### config.mk
export PLATFORM = asap7
export DESIGN_NAME = bus_arbiter_4
export DESIGN_NICKNAME = d
export VERILOG_FILES = /design/src/rtl/bus_arbiter_4_pkg.sv /design/src/rtl/bus_arbiter_4_mux.sv /design/src/rtl/bus_arbiter_4.sv
export SDC_FILE = /design/constraint.sdc
export NUM_CORES = 1
export LEC_CHECK = 0
export ABC_AREA = 1
export BUFFER_PORTS_ARGS = -buffer_cell BUFx2_ASAP7_75t_R
export CORE_AREA = 0.5 0.5 8.5 8.7
export CORNER = TC
export CTS_CLUSTER_SIZE = 10
export DETAILED_ROUTE_END_ITERATION = 10
export DIE_AREA = 0 0 9 9.2
export GPL_ROUTABILITY_DRIVEN = 0
export PLACE_DENSITY = 0.78
export SYNTH_ARGS = -nofsm -noshare
export SYNTH_HDL_FRONTEND = slang
export SYNTH_SLANG_ARGS = --single-unit
### constraint.sdc
# times in ps, capacitances in fF
create_clock -name clk -period 302 [get_ports clk]
set_clock_uncertainty 20 [all_clocks]
set_input_delay 15.1 -clock clk [delete_from_list [all_inputs] [get_ports clk]]
set_output_delay 15.1 -clock clk [all_outputs]
set_load 10 [all_outputs]
### src/rtl/bus_arbiter_4_pkg.sv
// Shared types and constants for the 4-way round-robin bus arbiter.
// Also holds the rotating-priority pick function used by the FSM.
package bus_arbiter_4_pkg;

  localparam int NUM_REQ          = 4;
  localparam int DEFAULT_MAX_HOLD = 8;

  typedef enum logic {
    IDLE  = 1'b0,
    GRANT = 1'b1
  } state_t;

  typedef struct packed {
    logic       found;
    logic [1:0] idx;
  } pick_t;

  // Scan from the highest offset down so the lowest offset from ptr wins.
  function automatic pick_t rr_pick(input logic [NUM_REQ-1:0] req,
                                    input logic [1:0]         ptr);
    pick_t      res;
    logic [1:0] cand;
    res = '0;
    for (int i = NUM_REQ - 1; i >= 0; i--) begin
      cand = ptr + 2'(i);
      if (req[cand]) begin
        res.found = 1'b1;
        res.idx   = cand;
      end
    end
    return res;
  endfunction

endpackage

### src/rtl/bus_arbiter_4_mux.sv
// NAND-built 4:1 bus multiplexer; s1 picks within a pair, s0 picks the pair.
// Wider or narrower buses replicate the same per-bit NAND cell.
module mux_4_16 #(
  parameter int WIDTH = 16
) (
  input  logic [WIDTH-1:0] d0,
  input  logic [WIDTH-1:0] d1,
  input  logic [WIDTH-1:0] d2,
  input  logic [WIDTH-1:0] d3,
  input  logic             s0,
  input  logic             s1,
  output logic [WIDTH-1:0] y
);

  logic s0_n;
  logic s1_n;

  assign s0_n = ~(s0 & s0);
  assign s1_n = ~(s1 & s1);

  genvar gi;
  generate
    for (gi = 0; gi < WIDTH; gi++) begin : g_bit
      logic lo_a, lo_b, lo;
      logic hi_a, hi_b, hi;
      logic y_a, y_b;

      assign lo_a = ~(d0[gi] & s1_n);
      assign lo_b = ~(d1[gi] & s1);
      assign lo   = ~(lo_a & lo_b);

      assign hi_a = ~(d2[gi] & s1_n);
      assign hi_b = ~(d3[gi] & s1);
      assign hi   = ~(hi_a & hi_b);

      assign y_a   = ~(lo & s0_n);
      assign y_b   = ~(hi & s0);
      assign y[gi] = ~(y_a & y_b);
    end
  endgenerate

endmodule

### src/rtl/bus_arbiter_4.sv
// Round-robin arbiter with a hold limit, driving the select lines of a shared
// 4:1 bus mux from its registered grant index.
module bus_arbiter_4
  import bus_arbiter_4_pkg::*;
#(
  parameter int WIDTH    = 16,
  parameter int MAX_HOLD = DEFAULT_MAX_HOLD,
  parameter int HOLD_W   = 4
) (
  input  logic                 clk,
  input  logic                 rst_n,
  input  logic [NUM_REQ-1:0]   req,
  input  logic [WIDTH-1:0]     d0,
  input  logic [WIDTH-1:0]     d1,
  input  logic [WIDTH-1:0]     d2,
  input  logic [WIDTH-1:0]     d3,
  output logic [NUM_REQ-1:0]   gnt,
  output logic [1:0]           grant_id,
  output logic                 bus_valid,
  output logic [WIDTH-1:0]     y
);

  localparam logic [HOLD_W-1:0] HOLD_LAST = HOLD_W'(MAX_HOLD - 1);

  state_t              state_reg,    state_next;
  logic [NUM_REQ-1:0]  gnt_reg,      gnt_next;
  logic [1:0]          grant_id_reg, grant_id_next;
  logic [1:0]          ptr_reg,      ptr_next;
  logic [HOLD_W-1:0]   hold_cnt_reg, hold_cnt_next;

  logic [NUM_REQ-1:0]  others;
  pick_t               pick_all;
  pick_t               pick_others;
  logic                do_grant;
  logic [1:0]          new_id;

  always_ff @(posedge clk or negedge rst_n) begin
    if (!rst_n) begin
      state_reg    <= IDLE;
      gnt_reg      <= '0;
      grant_id_reg <= '0;
      ptr_reg      <= '0;
      hold_cnt_reg <= '0;
    end else begin
      state_reg    <= state_next;
      gnt_reg      <= gnt_next;
      grant_id_reg <= grant_id_next;
      ptr_reg      <= ptr_next;
      hold_cnt_reg <= hold_cnt_next;
    end
  end

  // In GRANT, gnt_reg is one-hot on the owner, so others excludes only it.
  assign others      = req & ~gnt_reg;
  assign pick_all    = rr_pick(req, ptr_reg);
  assign pick_others = rr_pick(others, ptr_reg);

  always_comb begin
    state_next    = state_reg;
    gnt_next      = gnt_reg;
    grant_id_next = grant_id_reg;
    ptr_next      = ptr_reg;
    hold_cnt_next = hold_cnt_reg;
    do_grant      = 1'b0;
    new_id        = '0;

    case (state_reg)
      IDLE: begin
        if (pick_all.found) begin
          do_grant = 1'b1;
          new_id   = pick_all.idx;
        end
      end
      GRANT: begin
        if (!req[grant_id_reg]) begin
          if (pick_others.found) begin
            do_grant = 1'b1;
            new_id   = pick_others.idx;
          end else begin
            state_next = IDLE;
            gnt_next   = '0;
          end
        end else if (pick_others.found && (hold_cnt_reg == HOLD_LAST)) begin
          do_grant = 1'b1;
          new_id   = pick_others.idx;
        end else if (hold_cnt_reg != HOLD_LAST) begin
          hold_cnt_next = hold_cnt_reg + 1'b1;
        end
      end
      default: begin
        state_next = IDLE;
        gnt_next   = '0;
      end
    endcase

    if (do_grant) begin
      state_next    = GRANT;
      gnt_next      = NUM_REQ'(1) << new_id;
      grant_id_next = new_id;
      ptr_next      = new_id + 2'd1;
      hold_cnt_next = '0;
    end
  end

  assign gnt       = gnt_reg;
  assign grant_id  = grant_id_reg;
  assign bus_valid = (state_reg == GRANT);

  mux_4_16 #(
    .WIDTH (WIDTH)
  ) u_mux (
    .d0 (d0),
    .d1 (d1),
    .d2 (d2),
    .d3 (d3),
    .s0 (grant_id_reg[1]),
    .s1 (grant_id_reg[0]),
    .y  (y)
  );

endmodule

Word level (Yosys, flattened, before mapping)
Index checks and enable logic that the tools add are counted.

storage, ports and cells
  register bits = 13
  RAM bits = 0
  output and inout bits = 23
  memories = 0
  bits in read-only memories = 0
  bits in latches = 0
  input port bits = 70
  logic and storage cells = 368

cells by class
  add/sub/neg operators = 5
  muxes and demuxes = 48
  reductions and logical operators = 6
  order comparisons = 5
  div/mod/pow operators = 0
  eq/ne operators = 5
  bitwise logic cells = 293
  $mul = 0
  shift-type cells = 1

operators by type and width
  operator             count
  $not 1->1            147
  $and 1x1->1          144
  $mux 4               9
  $mux 3               8
  $bmux 1 s2           9
  $mux 1               16
  $lt 2x3->1 const B   5
  $mux 2               4
  $reduce_bool 2->1    3
  $add 2x1->2 const B  2
  $add 2x2->2 const B  2
  $add 4x1->4 const B  1
  $and 4x4->4          1
  $eq 4x3->1 const B   1
  $ne 2x2->1 const B   2
  $ne 4x3->1 const B   1
  $not 4->4            1
  $pmux 2 s2           1
  $reduce_and 4->1     1
  $shl 1x2->4 const A  1
  $reduce_and 3->1     1
  $ne 2x1->1 const B   1
  $pmux 1 s2           1
  $logic_and 1x1->1    1

Longest topological paths before layout
Gate-level depths: netlist (run 1).

  depth in word-level cells = 14
  depth in mapped cells = 12
  gate-level depth less buffers = 11

Cells and area by module
A second synthesis (run 1) with hierarchy kept.

unflattened totals
  cell total of the unflattened synthesis = 380
  area, all modules = 42.472 um^2

modules (own cells, without submodules)
  module         times used  cells an instance  sequential area each (um^2)  area an instance (um^2)
  bus_arbiter_4  1           225                4.928                        25.996
  mux_4_16       1           155                0.000                        16.475

Worst setup path before layout (run 1)
No wires, ideal clock.

  kind = reg2reg
  start = register ptr_reg[0]
  end = register hold_cnt_reg[2]
  required time = 256.4 ps
  arrival = 285.3 ps
  path buffers = 2
  clock period less this slack = 330.9 ps
  setup slack = -28.9 ps
  stages on the path, launching flop included = 12
  setup time = 25.6 ps
  path through = DFFASRHQNx1 BUFx12f BUFx12f AOI21x1 AOI21x1 NOR2x1 NAND2x1 NAND2x2 NOR2x2 NOR2x2 OAI21x1 AOI21x1

between the ends
  longest elaborated chain between the ends = 13
  elaborated cells on any way between the ends = 39
  those cells by class = add/sub: 3; eq/ne: 1; mux: 30; reduce/logical: 5

ends and longest elaborated chain
  item                                                                     line                     text
  from (decl)                                                              bus_arbiter_4.sv:28      logic [1:0] ptr_reg, ptr_next;
  from (signal assigned)                                                   bus_arbiter_4.sv:48      ptr_reg <= ptr_next;
  $add 2x2->2                                                              bus_arbiter_4_pkg.sv:25  cand = ptr + 2'(i);
  $bmux 1 s2                                                               bus_arbiter_4_pkg.sv:26  if (req[cand]) begin
  $mux 1 (not written as such)                                             bus_arbiter_4_pkg.sv:26
  $mux 3 (4 in a row)                                                      bus_arbiter_4_pkg.sv:26
  $logic_and 1x1->1                                                        bus_arbiter_4.sv:83      end else if (pick_others.found && (hold_cnt_reg == HOLD_LAST)) begin
  $mux 1                                                                   bus_arbiter_4.sv:83
  $mux 1                                                                   bus_arbiter_4.sv:75      if (!req[grant_id_reg]) begin
  $pmux 1 s2                                                               bus_arbiter_4.sv:67      case (state_reg)
  $ne 2x2->1 (no source line) / $reduce_bool 2->1 (equally long branches)  --
  $reduce_and 4->1 (no source line)                                        --
  to (signal assigned)                                                     bus_arbiter_4.sv:49      hold_cnt_reg <= hold_cnt_next;
  to (decl)                                                                bus_arbiter_4.sv:29      logic [HOLD_W-1:0] hold_cnt_reg, hold_cnt_next;

Parallel ways exist; a longest one is shown, timed or not. The select of a mux whose other input is x is not followed.
A chain may end at the register's enable or synchronous reset.

Worst setup path after layout (run 1)
  start = register ptr_reg[0]
  end = register gnt_reg[2], in the netlist gnt[2]

between the ends
  longest elaborated chain between the ends = 13
  elaborated cells on any way between the ends = 44
  those cells by class = add/sub: 3; eq/ne: 2; shift: 1; mux: 35; reduce/logical: 3

ends and longest elaborated chain
  item                                                                line                     text
  $add 2x2->2                                                         bus_arbiter_4_pkg.sv:25
  $bmux 1 s2                                                          bus_arbiter_4_pkg.sv:26
  $mux 1 (not written as such)                                        bus_arbiter_4_pkg.sv:26
  $mux 3 (4 in a row)                                                 bus_arbiter_4_pkg.sv:26
  $logic_and 1x1->1                                                   bus_arbiter_4.sv:83
  $mux 1 / $mux 2 (equally long branches)                             bus_arbiter_4.sv:83
  $mux 1 / $mux 2 (equally long branches)                             bus_arbiter_4.sv:75
  $pmux 1 s2 / $pmux 2 s2 (equally long branches)                     bus_arbiter_4.sv:67
  $ne 2x2->1 (no source line), or another cell as far along           --
  $reduce_and 3->1 (no source line) / $mux 4 (equally long branches)  --
  to (signal assigned)                                                bus_arbiter_4.sv:46      gnt_reg <= gnt_next;
  to (decl)                                                           bus_arbiter_4.sv:26      logic [NUM_REQ-1:0] gnt_reg, gnt_next;

Parallel ways exist; a longest one is shown, timed or not. The select of a mux whose other input is x is not followed.

==> results of run 1 <==
[stage by stage]
stage	setup slack (ps)	cells	hold WS, ps
2_1_floorplan	-27.5	270	-26.1
3_3_place_gp	-32.0	445	2.21
3_5_place_dp	-41.0	445	2.71
4_1_cts	-33.6	459	12.2
5_1_grt	-44.2	462	12.4
6_report	-36.9	462	13.0
[final cells by class]
type | count | area, um^2 | area share (%)
Clock buffer | 4 | 0.423 | 1.00
Inverter | 25 | 1.28 | 3.03
Timing Repair Buffer | 148 | 13.5 | 31.9
Tap cell | 60 | 1.75 | 4.14
Sequential cell | 13 | 4.93 | 11.7
Multi-Input combinational cell | 199 | 19.9 | 47.0
Tie cell | 13 | 0.569 | 1.34
[cell families (layout without fill, tap and decap cells)]
| group | count (synthesis) | after routing | synth area share [%] |
|---|---|---|---|
| AOI/OAI and AO/OA | 119 | 119 | 44.1 |
| and+or+nand+nor | 79 | 79 | 26.1 |
| buffers and inverters | 45 | 177 | 11.4 |
| DFF | 13 | 13 | 17.7 |
| other | 1 | 13 | 0.157 |
| xor gates and xnor gates | 1 | 1 | 0.575 |
[tightest hold or removal path: cells and delay by family]
family   cells  cell delay, ps
buf+inv      5              96
[layout by cell type, fill, tap and decap left out]
cell          n
AOI21x1      21
AND3x1        3
NOR2x2        2
BUFx3        40
XNOR2x2       1
BUFx2        83
BUFx10        1
INVx6         1
OR4x1         3
BUFx4f        2
DFFASRHQNx1  13
OA21x2       34
BUFx6f       25
AO21x2        4
NAND2x2       2
OAI21x1      25
INVx1        18
NOR3x1        2
OR3x1         1
AND2x4        1
BUFx12f       1
INVx2         4
AO21x1       35
OR2x2         1
NOR2x1       10
NAND2x1      29
TIEHIx1      13
AND2x2       25
INVx3         2
[how the worst min path moves through the flow]
stage | start | cells after the start | end | slack (ps)
finish | rst_n | 5 | hold_cnt_reg[0] | 13
global route | rst_n | 5 | hold_cnt_reg[0] | 12
CTS | rst_n | 5 | hold_cnt_reg[0] | 12
detailed placement | rst_n | 1 | bus_valid | 3
global placement | rst_n | 1 | gnt[0] | 2
floorplan | rst_n | 0 | bus_valid | -26
[layer usage]
layer  up-vias  GRT usage [%]
M7           -              0
M6           0              0
M5           0           5.44
M4          78           1.54
M3         191           20.8
M2        1410           23.9
M1        1133              -
[repair_timing]
action	in CTS	in global routing
setup buffers	6	2
endpoints found under the setup margin	29	29
hold endpoints to repair	13	0
gates cloned	0	1
gates resized for setup	27	39
hold buffers	4	0
pin swaps	16	9
==> results.py, run 1 <==
metrics = {
    "grt": {
        "grt_pass1_vias": 2746,
        "grt_pass1_wl_um": 1140,
        "track_usage_pct": 10.6,
        "grt_max_degree": 30,
        "grt_overflow_total": 0,
    },
    "yosys": {
        "synth_area_um2": 27.9,
        "synth.top_cells.by_count": "AO21x1, OA21x2, NAND2x1",
        "yosysWarnings": 1,
        "yosys_most_used_dff": "DFFASRHQNx1",
        "yosysTopAreaCell": "DFFASRHQNx1",
        "synth_cell_types": 26,
        "ys_ff_latch": 13,
        "synth_cells": 258,
        "synth_most_common_cell": "AO21x1",
        "async_flop_share_pct": 100,
        "synthTopCellsByArea": "DFFASRHQNx1, OA21x2, AO21x1",
        "synth_top_area_share_pct": 17.7,
        "avgSynthCellArea_um2": 0.108,
        "yosysSeqAreaShare_pct": 17.7,
    },
    "clock_tree": {
        "ctsHtreeMaxLevel": 1,
        "cts_buffers": 3,
        "path_clk_slew_ps": 26,
        "cts_tree": "done",
        "clk_latency_ps": 43,
        "ctsRootBufferMaster": "BUFx2",
        "cts.path.max_buffers": 2,
        "clkSinkCount": 13,
    },
    "critical_path": {
        "critPathLaunchType": "register",
        "cp_slowest_cell": "DFFASRHQNx1",
        "ff2ff_setup_slack_ps": -37,
        "r2r-start": "ptr_reg[0]",
        "worstPathArrival_ps": 346,
        "required_ps": 309,
        "end_kind": "register",
        "slowest_delay_ps": 69,
        "cpLargestDelayFamily": "compound AO/OA/AOI/OAI gates",
        "crit_chain": "BUFx6f, INVx6, BUFx4f, NAND2x1, AO21x1, AND2x2, OAI21x1, OAI21x1, AOI21x1, INVx2, NAND2x1, AO21x2",
        "endpoint": "gnt[2]",
        "cp.depth": 12,
        "crit_buf_inv": 4,
        "reg2reg_depth": 12,
        "path_class": "register to register",
        "r2r-end": "gnt[2]",
        "worstPathMaxFanout": 8,
        "cp-startpoint": "ptr_reg[0]",
    },
    "routing": {
        "drcViolationCount": 0,
        "wl_m2_um": 245,
        "first_iter_violations": 25,
        "route.m4.wl_um": 66,
        "vias": 2812,
        "wl_um": 724,
        "dr_wl_m3_um": 357,
        "avgRoutedWirePerCell_um": 1.57,
        "top_layer": "M5",
        "viasPerCell": 6.09,
        "dr.pass1.iters": 2,
        "ant_nets": 0,
    },
    "floorplan": {
        "start_util_pct": 43.4,
        "die_h_um": 9.20,
        "dieWidth_um": 9,
        "coreArea_um2": 64.3,
        "io_pins": 93,
        "die_area_um2": 82.8,
        "fp-row-count": 30,
    },
    "final_layout": {
        "syn_to_final_growth_pct": 51.6,
        "n_fill_cell": 368,
        "diodes": 0,
        "drive_gt1_share_pct": 57.0,
        "postLayoutCoreUtil_pct": 65.8,
        "nets": 473,
        "design_area_um2": 42.3,
    },
    "sta": {
        "min_period_ps": 339,
        "hold_viol_final": 0,
        "slew_violations": 0,
        "setup_viol": 13,
        "tightest_slew_ps": 59.8,
        "fin_crit_sh_pct": 112,
        "fin_ws_ps": -36.9,
        "rsz0062_at_grt": "yes",
        "finalSetupTns_ps": -403,
        "max_slew_margin_pct": 81.3,
        "fmax_mhz": 2950,
    },
    "flow_run": {
        "maxCapViolCount": 0,
    },
    "status": {
        "status": "complete, but fails checks",
        "violations": "negative setup slack",
    },
    "placed_design": {
        "post_dp_cell_area_um2": 38.9,
        "dp_hpwl_um": 581,
        "port_buffers": 92,
    },
    "min_path": {
        "holdCritPathClass": "input pin to asynchronous set/reset pin",
    },
}
Power of run 1 is left out: the tool's default activity adds up to more than one toggle a clock period on the data nets, which glitch-free logic cannot reach.
==> run 2, diff against run 1 <==
--- a/config.mk
+++ b/config.mk
@@ -16,2 +16,3 @@
 export PLACE_DENSITY = 0.78
+export SKIP_LAST_GASP = 1
 export SYNTH_ARGS = -nofsm -noshare
==> constraint.sdc (replaced) <==
# times in ps, capacitances in fF
create_clock -name clk -period 302 [get_ports clk]
set_clock_uncertainty 20 [all_clocks]
set_input_delay 30.2 -clock clk [delete_from_list [all_inputs] [get_ports clk]]
set_output_delay 30.2 -clock clk [all_outputs]
set_load 10 [all_outputs]
==> run 2 against run 1 <==
- the flow still finishes with violations (negative setup slack)
- via count is 2.2% higher
- register-to-register slack better by 2 ps
- sequential share of layout area is 0.35 points lower
- sequential cell count stayed put
- routed wire length is 2.3% higher
- highest routed layer unchanged
- first-iteration DRC count is 40% higher
- cell area is 3.1% higher
- non-clock buffer count is 8 higher
- fmax is 0.72% higher
==> results.py, run 2 (synthesized netlist as in run 1, its figures left out) <==
metrics = {
    "final_layout": {
        "final_cells": 470,
        "final_common_cell": "BUFx2",
        "final_cell_mix": "BUFx2, BUFx3, AO21x1",
        "diodes": 0,
        "nets": 481,
        "syn_to_final_growth_pct": 56.2,
        "n_fill_cell": 336,
        "drive_gt1_share_pct": 58.0,
    },
    "critical_path": {
        "slowest_delay_ps": 67,
        "worstPathArrival_ps": 345,
        "cpLargestDelayFamily": "compound AO/OA/AOI/OAI gates",
        "end_kind": "register",
        "crit_chain": "BUFx6f, INVx6, AOI21x1, NOR2x1, BUFx3, NAND2x1, NAND2x1, OAI21x1, OAI21x1, AOI21x1, NOR2x1, AO21x2",
        "path_class": "register to register",
        "required_ps": 311,
        "cp_slowest_cell": "DFFASRHQNx1",
        "worstPathMaxFanout": 8,
        "critPathLaunchType": "register",
        "crit_buf_inv": 3,
    },
    "clock_tree": {
        "cts_buffers": 3,
        "clkSinkCount": 13,
        "cts.path.max_buffers": 2,
        "cts_tree": "done",
        "clk_latency_ps": 42,
        "path_clk_slew_ps": 25,
        "ctsHtreeMaxLevel": 1,
        "ctsRootBufferMaster": "BUFx2",
    },
    "routing": {
        "vias": 2874,
        "viasPerCell": 6.11,
        "wl_um": 741,
        "drcViolationCount": 0,
        "avgRoutedWirePerCell_um": 1.58,
        "dr.pass1.iters": 3,
        "ant_nets": 0,
        "first_iter_violations": 35,
    },
    "floorplan": {
        "die_area_um2": 82.8,
        "dieWidth_um": 9,
        "fp-row-count": 30,
        "io_pins": 93,
        "die_h_um": 9.20,
        "coreArea_um2": 64.3,
        "start_util_pct": 43.4,
    },
    "grt": {
        "grt_pass1_wl_um": 1140,
        "grt_max_degree": 29,
        "track_usage_pct": 10.4,
        "grt_overflow_total": 0,
        "grt_pass1_vias": 2835,
    },
    "sta": {
        "slew_violations": 0,
        "rsz0062_at_grt": "yes",
        "hold_viol_final": 0,
        "fmax_mhz": 2970,
        "fin_crit_sh_pct": 111,
        "tightest_slew_ps": 56.7,
        "fin_ws_ps": -34.5,
        "max_slew_margin_pct": 82.3,
        "min_period_ps": 336,
        "setup_viol": 27,
    },
    "placed_design": {
        "place_inst": 450,
        "port_buffers": 92,
        "dp_hpwl_um": 571,
    },
    "flow_run": {
        "maxCapViolCount": 0,
    },
    "status": {
        "violations": "negative setup slack",
        "status": "complete, but fails checks",
    },
    "min_path": {
        "holdCritPathClass": "input pin to asynchronous set/reset pin",
    },
}
==> run 2: cell types whose count changed in the layout (fill, tap and decap cells not counted), sizes merged <==
cell | before | now
BUF | 152 | 160
==> run 2: stage by stage <==
| step | util (%) | TNS (ps) | hold slack, ps | worst slack, ps | cell area, um^2 |
|---|---|---|---|---|---|
| 2_1_floorplan | - | -276 | -11.0 | -27.5 | 28.4 |
| 3_3_place_gp | 61.2 | -307 | 17.3 | -31.5 | 39.4 |
| 3_5_place_dp | 61.2 | -357 | 17.5 | -36.6 | 39.4 |
| 4_1_cts | 65.3 | -407 | 12.9 | -31.4 | 42.0 |
| 5_1_grt | 67.8 | -718 | 15.1 | -46.0 | 43.6 |
| 6_report | 67.8 | -443 | 12.8 | -34.5 | 43.6 |
==> run 2: worst paths after layout <==
check | from | endpoint | slack [ps] | cells after the start
hold / removal | rst_n | hold_cnt_reg[1] | 13 | 4
setup / recovery | ptr_reg[0] | gnt[3] | -34 | 12
min in group clk | hold_cnt_reg[3] | hold_cnt_reg[3] | 39 | 1
setup reg to reg | ptr_reg[0] | gnt[3] | -34 | 12
max in group asynchronous | rst_n | grant_id[0] | 229 | 4
hold reg to reg | hold_cnt_reg[3] | hold_cnt_reg[3] | 39 | 1
==> run 2: metal layers <==
layer | track usage, % | routed length (um) | up-vias
M6 | 0 | 0 | 0
M4 | 1.84 | 76 | 80
M7 | 0 | 0 | -
M1 | - | - | 1149
M5 | 5.03 | 54 | 0
M2 | 23.2 | 243 | 1461
M3 | 20.8 | 367 | 184
==> run 2: area by class of cell <==
type                            count  area (um^2)  area share (%)
Clock buffer                        4        0.292           0.669
Sequential cell                    13         4.93            11.3
Multi-Input combinational cell    199         19.9            45.7
Tie cell                           13        0.569            1.30
Inverter                           25         1.30            2.98
Timing Repair Buffer              156         14.8            34.0
Tap cell                           60         1.75            4.01
==> run 2: tightest hold or removal path: cells and delay by family <==
kind,cells,cell delay [ps]
buffers and inverters,4,79
==> run 2: repair_timing <==
item / in CTS / in global routing
cloned: 1 / 3
hold buffers: 3 / 0
hold endpoints to repair: 13 / 0
endpoints found under the setup margin: 29 / 29
pin swaps: 7 / 15
setup buffers: 5 / 4
gates resized for setup: 57 / 24
Power of run 2 is left out for the same reason.
==> run 3, diff against run 2 <==
- CORE_AREA: 0.5 0.5 8.5 8.7 -> 1 1 9 9.2
- DIE_AREA: 0 0 9 9.2 -> 0 0 10 10.2
==> run 3 against run 2 <==
- critical path type unchanged
- final cell count up 1.1%
- fmax decreased by 0.80%
- count of clock-buffer cells in the layout did not move
- non-clock buffer count grew 4
- the run still ends with negative setup slack unresolved
- die area rose by 23%
- critical path depth shrank 1
- utilization rose by 1.1 points
- via count up 3.1%
- routed wire length up 11%
- worst setup slack worse by 2.7 ps
- cell area up 1.6%
- highest routed layer unchanged
==> results.py, run 3 (synthesized netlist as in run 1, its figures left out) <==
metrics = {
    "floorplan": {
        "start_util_pct": 43.4,
        "die_area_um2": 102,
        "io_pins": 93,
        "fp-row-count": 30,
        "dieWidth_um": 10,
        "die_h_um": 10.2,
        "coreArea_um2": 64.3,
    },
    "sta": {
        "fin_crit_sh_pct": 112,
        "min_period_ps": 339,
        "setup_viol": 29,
        "hold_viol_final": 0,
        "max_slew_margin_pct": 82.2,
        "fmax_mhz": 2950,
        "slew_violations": 0,
        "fin_ws_ps": -37.2,
        "rsz0062_at_grt": "yes",
        "tightest_slew_ps": 57.0,
    },
    "placed_design": {
        "pre_cts_slack_ps": -29.4,
        "post_dp_cell_area_um2": 38.8,
        "place_inst": 443,
        "dp_hpwl_um": 620,
        "port_buffers": 92,
    },
    "routing": {
        "dr.pass1.iters": 4,
        "wl_um": 820,
        "vias": 2962,
        "first_iter_violations": 25,
        "viasPerCell": 6.24,
        "avgRoutedWirePerCell_um": 1.73,
        "ant_nets": 0,
        "drcViolationCount": 0,
    },
    "grt": {
        "grt_pass1_vias": 2894,
        "grt_pass1_wl_um": 1300,
        "grt_overflow_total": 0,
        "grt_max_degree": 25,
        "track_usage_pct": 9.80,
    },
    "critical_path": {
        "end_kind": "register",
        "worstPathArrival_ps": 343,
        "reg2reg_depth": 11,
        "required_ps": 306,
        "worstPathMaxFanout": 5,
        "path_class": "register to register",
        "cp-startpoint": "ptr_reg[0]",
        "critPathLaunchType": "register",
        "ff2ff_setup_slack_ps": -37,
        "r2r-start": "ptr_reg[0]",
        "endpoint": "gnt[1]",
        "r2r-end": "gnt[1]",
    },
    "final_layout": {
        "design_area_um2": 44.3,
        "diodes": 0,
        "drive_gt1_share_pct": 58.3,
        "final_common_cell": "BUFx2",
        "nets": 486,
        "multi_input_area_um2": 20.1,
        "final_cell_mix": "BUFx2, BUFx3, AO21x1",
        "final_cells": 475,
        "n_fill_cell": 322,
        "syn_to_final_growth_pct": 58.8,
        "seq_area_um2": 4.93,
    },
    "clock_tree": {
        "cts.path.max_buffers": 2,
        "ctsHtreeMaxLevel": 1,
        "clkSinkCount": 13,
        "clk_latency_ps": 43,
        "cts_tree": "done",
        "path_clk_slew_ps": 27,
        "ctsRootBufferMaster": "BUFx2",
        "cts_buffers": 3,
    },
    "flow_run": {
        "maxCapViolCount": 0,
    },
    "status": {
        "status": "complete, but fails checks",
        "violations": "negative setup slack",
    },
    "min_path": {
        "holdCritPathClass": "input pin to asynchronous set/reset pin",
    },
}
[run 3: cell count changes in the layout (fill, tap and decap cells not counted), sizes merged]
cell	before	now
BUF	160	164
NOR2	12	13
[run 3: through the flow]
step	utilization (%)	hold WS (ps)	TNS, ps
2_1_floorplan	-	-11.0	-276
6_report	68.9	11.7	-520
3_3_place_gp	60.3	16.8	-228
5_1_grt	68.9	12.4	-781
3_5_place_dp	60.3	17.2	-284
4_1_cts	67.1	11.6	-446
[run 3: worst min path at each step]
stage | start | end
after global routing | rst_n | hold_cnt_reg[0]
after floorplan | rst_n | bus_valid
after CTS | rst_n | hold_cnt_reg[0]
after detailed placement | rst_n | gnt[1]
final | rst_n | hold_cnt_reg[0]
after global placement | rst_n | gnt[3]
[run 3: area by class of cell]
| cell class | count | share of cell area, % |
|---|---|---|
| repair buffers | 160 | 34.4 |
| tie cells | 13 | 1.28 |
| flip-flops and latches | 13 | 11.1 |
| multi-input cells | 200 | 45.3 |
| well taps | 60 | 3.95 |
| inverters | 25 | 2.96 |
| clock buffers | 4 | 0.955 |
[run 3: repair_timing]
| item | 4_1_cts | 5_1_grt |
|---|---|---|
| endpoints found under the setup margin | 29 | 29 |
| gates resized for setup | 60 | 21 |
| setup buffers | 17 | 4 |
| hold endpoints to repair | 13 | 0 |
| hold buffers | 3 | 0 |
| cloned | 4 | 2 |
| pin swaps | 15 | 16 |
[run 3: worst max-delay path, stage by stage (launching register included)]
cell	delay, ps
DFFASRHQNx1	69
BUFx6f	29
INVx6	11
AOI21x1	11
NOR2x1	21
NOR2x1	21
NAND2x1	28
AOI21x1	21
AOI21x1	19
AOI21x1	19
NOR2x1	22
AO21x2	26
[run 3: metal layers]
| metal | global-route usage, % | wire, um | share of wire (%) | up-vias |
|---|---|---|---|---|
| M5 | 4.76 | 64 | 7.8 | 0 |
| M7 | 0 | 0 | 0 | - |
| M1 | - | - | - | 1160 |
| M2 | 19.7 | 274 | 33 | 1526 |
| M3 | 21.2 | 413 | 50 | 202 |
| M6 | 0 | 0 | 0 | 0 |
| M4 | 1.76 | 67 | 8.2 | 74 |
Power of run 3 is left out for the same reason.
